--- src/rtl/mux_pkg.sv ---
// Shared constants for the N:1 stream multiplexer: mode encoding and output-stage states.
package mux_pkg;

    localparam logic MODE_FIXED = 1'b0;
    localparam logic MODE_RR    = 1'b1;

    typedef enum logic {
        ST_EMPTY = 1'b0,
        ST_FULL  = 1'b1
    } state_e;

endpackage

--- src/rtl/rr_arbiter.sv ---
// Round-robin arbiter: grants the first requester after last_grant, wrapping modulo N_CH.
module rr_arbiter #(
    parameter int unsigned N_CH  = 4,
    parameter int unsigned SEL_W = $clog2(N_CH)
) (
    input  logic [N_CH-1:0]  req,
    input  logic [SEL_W-1:0] last_grant,
    input  logic             enable,
    output logic [N_CH-1:0]  grant
);

    logic found;

    // Scan distances 1..N_CH from last_grant; compare against constant indices so no variable selects are needed.
    always_comb begin
        grant = '0;
        found = 1'b0;
        for (int unsigned d = 1; d <= N_CH; d++) begin
            for (int unsigned i = 0; i < N_CH; i++) begin
                if (enable && !found && req[i] && (i == (32'(last_grant) + d) % N_CH)) begin
                    grant[i] = 1'b1;
                    found    = 1'b1;
                end
            end
        end
    end

endmodule

--- src/rtl/mux_stream_rr.sv ---
// N:1 valid/ready stream multiplexer with fixed-select or round-robin arbitration and one output register.
module mux_stream_rr
    import mux_pkg::*;
#(
    parameter int unsigned WIDTH = 4,
    parameter int unsigned N_CH  = 4,
    parameter int unsigned SEL_W = $clog2(N_CH)
) (
    input  logic                  clk,
    input  logic                  reset_n,
    input  logic                  mode,
    input  logic [SEL_W-1:0]      sel,
    input  logic [N_CH*WIDTH-1:0] in_data,
    input  logic [N_CH-1:0]       in_valid,
    output logic [N_CH-1:0]       in_ready,
    output logic [WIDTH-1:0]      out_data,
    output logic                  out_valid,
    input  logic                  out_ready,
    output logic [SEL_W-1:0]      out_ch
);

    state_e             state_q, state_d;
    logic [WIDTH-1:0]   data_d;
    logic [SEL_W-1:0]   ch_d;
    logic [SEL_W-1:0]   last_grant_q, last_grant_d;
    logic [N_CH-1:0]    rr_grant, fixed_grant, grant;
    logic               can_load, xfer;
    logic [SEL_W-1:0]   g_idx;
    logic [WIDTH-1:0]   g_data;

    rr_arbiter #(.N_CH(N_CH), .SEL_W(SEL_W)) u_rr (
        .req        (in_valid),
        .last_grant (last_grant_q),
        .enable     (mode == MODE_RR),
        .grant      (rr_grant)
    );

    // Fixed-select grant; an out-of-range sel matches no channel and so grants nothing.
    always_comb begin
        fixed_grant = '0;
        for (int unsigned i = 0; i < N_CH; i++) begin
            if (32'(sel) == i) fixed_grant[i] = in_valid[i];
        end
    end

    assign grant     = (mode == MODE_RR) ? rr_grant : fixed_grant;
    assign out_valid = (state_q == ST_FULL);
    assign can_load  = ~out_valid | out_ready;
    // Gating with reset_n keeps any handshake from completing on a reset edge.
    assign in_ready  = grant & {N_CH{can_load & reset_n}};
    assign xfer      = |in_ready;

    always_comb begin
        g_idx  = '0;
        g_data = '0;
        for (int unsigned i = 0; i < N_CH; i++) begin
            if (grant[i]) begin
                g_idx  = SEL_W'(i);
                g_data = in_data[i*WIDTH +: WIDTH];
            end
        end
    end

    always_comb begin
        state_d      = state_q;
        data_d       = out_data;
        ch_d         = out_ch;
        last_grant_d = last_grant_q;
        if (xfer) begin
            data_d       = g_data;
            ch_d         = g_idx;
            last_grant_d = g_idx;
        end
        case (state_q)
            ST_EMPTY: if (xfer) state_d = ST_FULL;
            ST_FULL:  if (!xfer && out_ready) state_d = ST_EMPTY;
            default:  state_d = ST_EMPTY;
        endcase
    end

    always_ff @(posedge clk) begin
        if (!reset_n) begin
            state_q      <= ST_EMPTY;
            out_data     <= '0;
            out_ch       <= '0;
            last_grant_q <= SEL_W'(N_CH - 1);
        end else begin
            state_q      <= state_d;
            out_data     <= data_d;
            out_ch       <= ch_d;
            last_grant_q <= last_grant_d;
        end
    end

endmodule

--- config.mk ---
export PLATFORM = asap7
export DESIGN_NAME = mux_stream_rr
export DESIGN_NICKNAME = d
export VERILOG_FILES = /design/src/rtl/mux_pkg.sv /design/src/rtl/rr_arbiter.sv /design/src/rtl/mux_stream_rr.sv
export SDC_FILE = /design/constraint.sdc
export NUM_CORES = 1
export LEC_CHECK = 0
export BUFFER_PORTS_ARGS = -buffer_cell BUFx2_ASAP7_75t_R
export CORE_MARGIN = 2
export CORE_UTILIZATION = 38
export CORNER = TC
export DETAILED_ROUTE_END_ITERATION = 8
export HOLD_SLACK_MARGIN = 6.0
export PLACE_DENSITY_LB_ADDON = 0.3
export SYNTH_ARGS = -nofsm -noshare
export SYNTH_HDL_FRONTEND = slang
export SYNTH_SLANG_ARGS = --single-unit
--- constraint.sdc ---
# times in ps, capacitances in fF
create_clock -name clk -period 850 [get_ports clk]
set_input_delay 127.5 -clock clk [delete_from_list [all_inputs] [get_ports clk]]
set_output_delay 127.5 -clock clk [all_outputs]
set_load 1 [all_outputs]
==> impl_metrics.tcl, run 1 <==
set metrics [dict create \
    p_sw_frac 0.3464 \
    crit_path_end_kind "output pin" \
    critPathBufInv 2 \
    firstDrtPassIters 2 \
    p_seq_frac 0.334 \
    num_vias 1325 \
    cp.required_ps 723 \
    drv_slew 0 \
    synthesis.nets 147 \
    cts.sinks 9 \
    rsz0062_at_grt "no" \
    cts_hold_buf 0 \
    worstRegToRegCells 7 \
    grt_pass1_wl_um 571 \
    finalCritPeriodShare 0.6459 \
    p_leak_nw 13.90 \
    die_x_um 10.17 \
    hold_depth 1 \
    final.setup.tns_ps 0 \
    ctsRootBufferMaster "BUFx2" \
    clk-insertion-delay-late_ps 38 \
    yosysTopAreaCellShare 0.1815 \
    htree_levels 1 \
    clk_transition_reported_paths_ps 17 \
    first_iter_violations 74 \
    maxCapViolCount 0 \
    utilization 0.4887 \
    stdcell_count 197 \
    path_class "in2out" \
    dr_wl_m4_um 32 \
    dpl_worst_slack_ps 303.8 \
    core_um2 36.25 \
    async_flop_share 0 \
    vias_per_cell 6.726 \
    crit-reg2reg-launch "last_grant_q[1]" \
    wl_m2_um 131 \
    first_global_vias 1227 \
    skew_ps 1.816 \
    fmax_mhz 1821 \
    combPwrFrac 0.496 \
    timing.rr.end "out_data[1]" \
    internal_power_mw 0.03459 \
    place.gp.congestion 0.5059 \
    r2r_slack_ps 451 \
    layout-drive-gt1-share 0.5033 \
    synth_area_leader_cell "DFFHQNx1" \
    tightest_slew_ps 92.08 \
    synthCells 121 \
    cp_top_family "simple AND/OR/NAND/NOR gates" \
    worstHoldStart "out_ch[1]" \
    die-area_um2 103.4 \
    final_cell_area_um2 17.71 \
    hold_violations 0 \
    yosysWarnings 1 \
    grt_max_degree 18 \
    wl_m3_um 159 \
    area_growth_pct 22.48 \
    port_buffers 36 \
    num_antenna_cells 0 \
    relSlewSlack 0.7123 \
    synth.area.top_cells "DFFHQNx1, AND2x2, OA211x2" \
    ys_types 32 \
    ant_nets 0 \
    post_dp_cell_area_um2 17.42 \
    pin_count 37 \
    synth-seq-cells 9 \
    fin_nets 180 \
    postCtsSetupBuffers 0 \
    worstPathCellList "BUFx2 > AND2x2 > AO32x1 > AOI211x1 > AND4x1 > OR2x4 > AND2x2 > BUFx2" \
    setup_slack_ps 301.0 \
    cp_slowest_stage_delay_ps 68 \
    synth_area_um2 14.46 \
    grt_use_total 0.04220 \
    hold_class "reg2reg" \
    ys.flop_type "DFFHQNx1" \
    fin_crit_ps 549.0 \
    status "complete, no violations" \
    cp_max_fo 17 \
    overflow 0 \
    power_frac_clock 0.170 \
    setup_viol 0 \
    rows 22 \
    slowest_stage "AND4x1" \
    synth-seq-area-share 0.1815 \
    start_util 0.3990 \
    numCtsBuffers 3 \
    cts_tree "done" \
    drc_errors 0 \
    wl_um 359 \
    power_density_nw_per_um2 2989 \
    worstPathArrival_ps 422 \
    cts.path.max_buffers 2 \
    hold_path_end "out_ch[1]" \
    post-place-cells 193 \
    switchingPower_mw 0.01834 \
    avgSynthCellArea_um2 0.1195 \
    critPathLaunchType "input pin" \
    routedWlPerCell_um 1.822 \
    cts_resized 0 \
    peakVddDrop_uv 770.2 \
    detailed_place_hpwl_um 297.8 \
    die_y_um 10.17 \
]
==> worst max-delay path by stage <==
stage	from	end	depth (start not counted)
CTS	mode	in_ready[1]	8
global placement	mode	in_ready[1]	8
finish	mode	in_ready[1]	8
global route	mode	in_ready[1]	8
detailed placement	mode	in_ready[1]	8
floorplan	mode	in_ready[1]	8
==> cell families (layout without fill, tap and decap cells) <==
family,count (synthesis),count (layout),synth area share
and+or+nand+nor,44,44,0.3004
buffers and inverters,27,59,0.1270
AOI/OAI and AO/OA,41,41,0.3911
DFF,9,9,0.1815
==> power by group through the flow <==
stage	logic, mW	registers [mW]	clock network (mW)
5_1_grt	0.0277	0.0178	0.00946
3_3_place_gp	0.0260	0.0180	0
4_1_cts	0.0264	0.0177	0.00900
2_1_floorplan	0.0221	0.0171	0
3_5_place_dp	0.0263	0.0181	0
6_report	0.0263	0.0177	0.00900
==> per-layer routing <==
layer | vias to the layer above | share of wire | track usage
M1 | 522 | - | -
M2 | 694 | 0.36 | 0.08815
M3 | 82 | 0.44 | 0.07784
M4 | 27 | 0.089 | 0.01520
M5 | 0 | 0.10 | 0.02595
M6 | 0 | 0 | 0
M7 | - | 0 | 0
==> area by class of cell <==
| type | instances | area (um^2) |
|---|---|---|
| clock buffer | 4 | 0.2916 |
| fill | 213 | 18.53 |
| inverter | 19 | 0.8894 |
| multi-input combinational | 85 | 10.00 |
| sequential | 9 | 2.624 |
| tap | 44 | 1.283 |
| timing repair buffer | 36 | 2.624 |
==> layout by cell type (no fill, tap or decap), drive strengths merged <==
master	instances
AO222	2
AOI21	1
OA211	7
BUF	40
OR2	3
AND2	10
AO32	6
AO21	5
NAND2	4
AND4	2
AOI211	2
OAI21	3
OA31	2
AO211	3
AND3	4
AO22	1
OR4	7
OA21	3
AND5	4
INV	19
NOR3	1
AO221	5
DFFHQN	9
OR3	4
AO31	1
NOR2	5
==> synth_stat cells (all sizes together) (2+ instances only) <==
cell / number
OA211: 7
AO222: 2
AND2: 10
OR4: 7
AO32: 6
INV: 19
OA21: 3
NAND2: 4
AO21: 5
BUF: 8
AND5: 4
NOR2: 5
AND3: 4
OR3: 4
AO221: 5
OR2: 3
OAI21: 3
DFFHQN: 9
AO211: 3
AOI211: 2
OA31: 2
AND4: 2
==> state kept, by name, indices dropped and copies added, names as in the netlist <==
signal,count
out_data,4
last_grant_q,2
out_ch,2
out_valid,1
==> worst reg2reg max path, delay by kind of cell, from the launching register on <==
family | cells | stage delay (ps)
AO/OA/AOI/OAI | 4 | 166
flip-flops | 1 | 86
AND/OR/NAND/NOR | 3 | 143
==> per-stage QoR <==
stage	power, mW	hold WS [ps]
after floorplan	0.03927	56.64
after global placement	0.04405	58.68
after detailed placement	0.04441	59.42
after CTS	0.05304	60.12
after global routing	0.05495	64.18
final	0.05295	60.29
(Power assumes the default switching activity.)
==> run 2, diff against run 1 <==
- clock period: 850 -> 540 ps (I/O delays scaled with it)
==> impl_metrics.tcl, run 2 (synthesis results as in run 1) <==
set metrics [dict create \
    status "complete, no violations" \
    power_density_nw_per_um2 4694 \
    hold_class "reg2reg" \
    drv_slew 0 \
    fin_crit_ps 472.4 \
    ctsRootBufferMaster "BUFx2" \
    worstPathArrival_ps 391 \
    utilization 0.4887 \
    firstDrtPassIters 2 \
    largest_register_ffs 4 \
    first_global_vias 1233 \
    finalCritPeriodShare 0.8748 \
    grt.busiest_layer "M2" \
    numCtsBuffers 3 \
    rsz0062_at_grt "no" \
    peakVddDrop_uv 1331 \
    overflow 0 \
    post-place-cells 193 \
    relSlewSlack 0.7101 \
    mostFrequentLayoutCell "BUFx2" \
    m4_usage 0.01680 \
    wl_um 350 \
    postCtsSetupBuffers 0 \
    die_x_um 10.17 \
    grt_use_total 0.03992 \
    num_vias 1324 \
    stdcell_count 197 \
    path_class "reg2out" \
    routedWlPerCell_um 1.777 \
    cts.sinks 9 \
    ant_nets 0 \
    cts_hold_buf 0 \
    die_y_um 10.17 \
    grt_pass1_wl_um 547 \
    final.setup.tns_ps 0 \
    pin_count 37 \
    port_buffers 36 \
    die-area_um2 103.4 \
    layout-drive-gt1-share 0.5033 \
    setup_slack_ps 67.61 \
    crit_path_end_kind "output pin" \
    p_leak_nw 13.90 \
    cts.path.max_buffers 2 \
    dpl_worst_slack_ps 85.76 \
    largest-register "out_data" \
    vias_per_cell 6.721 \
    cts_resized 0 \
    layout_common_cells "BUFx2, INVx1, AND2x2, DFFHQNx1, OA211x2" \
    totalPowerFinal_mw 0.08315 \
    skew_ps 2.390 \
    htree_levels 1 \
    tightest_slew_ps 92.77 \
    grt_max_degree 18 \
    cp_max_fo 11 \
    clk-insertion-delay-late_ps 39 \
    clk_transition_reported_paths_ps 18 \
    fmax_mhz 2117 \
    setup_viol 0 \
    drc_errors 0 \
    maxCapViolCount 0 \
    detailed_place_hpwl_um 291.5 \
    cts_tree "done" \
    start_util 0.3990 \
    rows 22 \
    place.gp.congestion 0.5071 \
    area_growth_pct 22.48 \
    fin_nets 180 \
    grtUsagem3 0.07601 \
    first_iter_violations 50 \
    core_um2 36.25 \
    cp.required_ps 459 \
    critPathLaunchType "register" \
    grt_use_m2 0.07743 \
    num_antenna_cells 0 \
    reg_top3 "out_data: 4 flops, last_grant_q: 2 flops, out_ch: 2 flops" \
    hold_violations 0 \
]
## run 2: cell counts in the layout (fill, tap and decap cells not counted)
Identical to the previous run, type by type.
## run 2: area by class of cell
class | instances | area [um^2]
tap | 44 | 1.283
sequential | 9 | 2.624
fill | 205 | 18.53
multi-input combinational | 85 | 10.00
clock buffer | 4 | 0.2916
timing repair buffer | 36 | 2.624
inverter | 19 | 0.8894
## run 2: where the power goes
part	switching, mW	internal (mW)	total, mW
clock	0.00682	0.00748	0.0143
combinational	0.0192	0.0219	0.0411
sequential	0.00266	0.0251	0.0277
total	0.0287	0.0544	0.0831
## run 2: critical path, cell delays in order (launching register included)
cell and delay, ps:
DFFHQNx1 87, AND2x2 39, OA211x2 38, AOI211x1 34, AND4x1 68, OR2x4 44
AND2x2 20, BUFx2 18
## run 2: path summary, 6_finish.rpt
| path | cells past startpoint | slack, ps | startpoint | endpoint |
|---|---|---|---|---|
| max | 7 | 68 | last_grant_q[1] | in_ready[1] |
| min | 1 | 59 | out_ch[1] | out_ch[1] |
| max reg2reg | 7 | 140 | last_grant_q[1] | out_data[1] |
| min reg2reg | 1 | 59 | out_ch[1] | out_ch[1] |
## run 2: routing by layer
layer / up-vias / routed length, um
M1: 522 / -
M2: 683 / 119
M3: 91 / 154
M4: 28 / 36
M5: 0 / 39
M6: 0 / 0
M7: - / 0
## run 2: through the flow
step,cell area (um^2),hold WS [ps]
floorplan,14.46,56.64
global placement,17.42,58.67
detailed placement,17.42,59.10
CTS,17.71,59.40
global route,17.71,61.96
finish,17.71,58.57
==> run 3, diff against run 2 <==
- MAX_ROUTING_LAYER: unset -> M5
==> impl_metrics.tcl, run 3 (synthesis results as in run 1) <==
set metrics [dict create \
    critPathLaunchType "register" \
    pin_count 37 \
    post-place-cells 193 \
    worstRegToRegCells 7 \
    postCtsSetupBuffers 0 \
    firstDrtPassIters 3 \
    first_iter_violations 97 \
    grt_pass1_wl_um 560 \
    ctsRootBufferMaster "BUFx2" \
    worstPathArrival_ps 387 \
    fmax_mhz 2137 \
    clk_transition_reported_paths_ps 17 \
    cts.path.max_buffers 2 \
    utilization 0.4887 \
    peakVddDrop_uv 1250 \
    num_vias 1287 \
    final.setup.tns_ps 0 \
    overflow 0 \
    largest_register_ffs 4 \
    status "complete, no violations" \
    start_util 0.3990 \
    rsz0062_at_grt "no" \
    tightest_slew_ps 91.69 \
    detailed_place_hpwl_um 293.6 \
    crit-reg2reg-launch "last_grant_q[1]" \
    first_global_vias 1290 \
    cp.required_ps 459 \
    ant_nets 0 \
    r2r_slack_ps 142 \
    hold_violations 0 \
    die-area_um2 103.4 \
    place.gp.congestion 0.5639 \
    layout-drive-gt1-share 0.5033 \
    largest-register "out_data" \
    cts_hold_buf 0 \
    die_x_um 10.17 \
    layout_common_cells "BUFx2, INVx1, AND2x2, DFFHQNx1, OA211x2" \
    clk-insertion-delay-late_ps 38 \
    routedWlPerCell_um 1.787 \
    fin_nets 180 \
    path_class "reg2out" \
    timing.rr.end "out_data[1]" \
    maxCapViolCount 0 \
    core_um2 36.25 \
    mostFrequentLayoutCell "BUFx2" \
    area_growth_pct 22.48 \
    num_antenna_cells 0 \
    worstHoldStart "out_ch[1]" \
    grt_use_total 0.05446 \
    hold_path_end "out_ch[1]" \
    cts_resized 0 \
    grt_max_degree 18 \
    hold_depth 1 \
    reg_top3 "out_data: 4 flops, last_grant_q: 2 flops, out_ch: 2 flops" \
    rows 22 \
    die_y_um 10.17 \
    hold_class "reg2reg" \
    skew_ps 1.710 \
    relSlewSlack 0.7135 \
    drv_slew 0 \
    cts_tree "done" \
    finalCritPeriodShare 0.8667 \
    crit_path_end_kind "output pin" \
    power_density_nw_per_um2 4695 \
    drc_errors 0 \
    setup_viol 0 \
    port_buffers 36 \
    vias_per_cell 6.533 \
    wl_um 352 \
    htree_levels 1 \
    cp_max_fo 11 \
    stdcell_count 197 \
    cts.sinks 9 \
    numCtsBuffers 3 \
    fin_crit_ps 468.0 \
    p_leak_nw 13.90 \
]
[run 3: cell counts in the layout (fill, tap and decap cells not counted)]
No cell type changed its count.
[run 3: worst max-delay path by stage]
stage / to / cells past startpoint / startpoint / slack, ps
5_1_grt: in_ready[1] / 7 / last_grant_q[1] / 58
4_1_cts: in_ready[1] / 7 / last_grant_q[1] / 73
3_5_place_dp: in_ready[1] / 8 / mode / 88
2_1_floorplan: in_ready[1] / 8 / mode / 163
3_3_place_gp: in_ready[1] / 8 / mode / 93
6_report: in_ready[1] / 7 / last_grant_q[1] / 72
[run 3: metrics by stage]
step | power, mW | setup WS [ps] | cell area (um^2) | hold slack (ps)
floorplan | 0.06181 | 162.8 | 14.46 | 56.64
global placement | 0.06933 | 92.51 | 17.42 | 58.68
detailed placement | 0.06978 | 87.67 | 17.42 | 59.24
CTS | 0.08354 | 72.75 | 17.71 | 59.96
global route | 0.08658 | 57.71 | 17.71 | 64.26
finish | 0.08316 | 71.96 | 17.71 | 60.02
[run 3: area by class of cell]
| cell class | count | area, um^2 |
|---|---|---|
| clock buffers | 4 | 0.2916 |
| fillers | 207 | 18.53 |
| inverters | 19 | 0.8894 |
| multi-input cells | 85 | 10.00 |
| flip-flops and latches | 9 | 2.624 |
| well taps | 44 | 1.283 |
| repair buffers | 36 | 2.624 |
[run 3: report_power, final]
part	internal [mW]	total, mW	switching (mW)
registers	0.0251	0.0277	0.00263
clock network	0.00748	0.0142	0.00669
logic	0.0219	0.0413	0.0194
total	0.0545	0.0832	0.0287
[run 3: worst max-delay path, cell delays in order, from the launching register on]
cell      delay (ps)
DFFHQNx1          86
AND2x2            43
AO32x1            33
AOI211x1          34
AND4x1            68
OR2x4             44
AND2x2            20
BUFx2             18
[run 3: routing by layer]
metal / GRT usage / up-vias / wire length [um]
M7: - / - / 0
M2: 0.08609 / 665 / 130
M3: 0.07570 / 74 / 152
M6: - / 0 / 0
M5: 0.03171 / 0 / 41
M1: - / 522 / -
M4: 0.01240 / 26 / 27
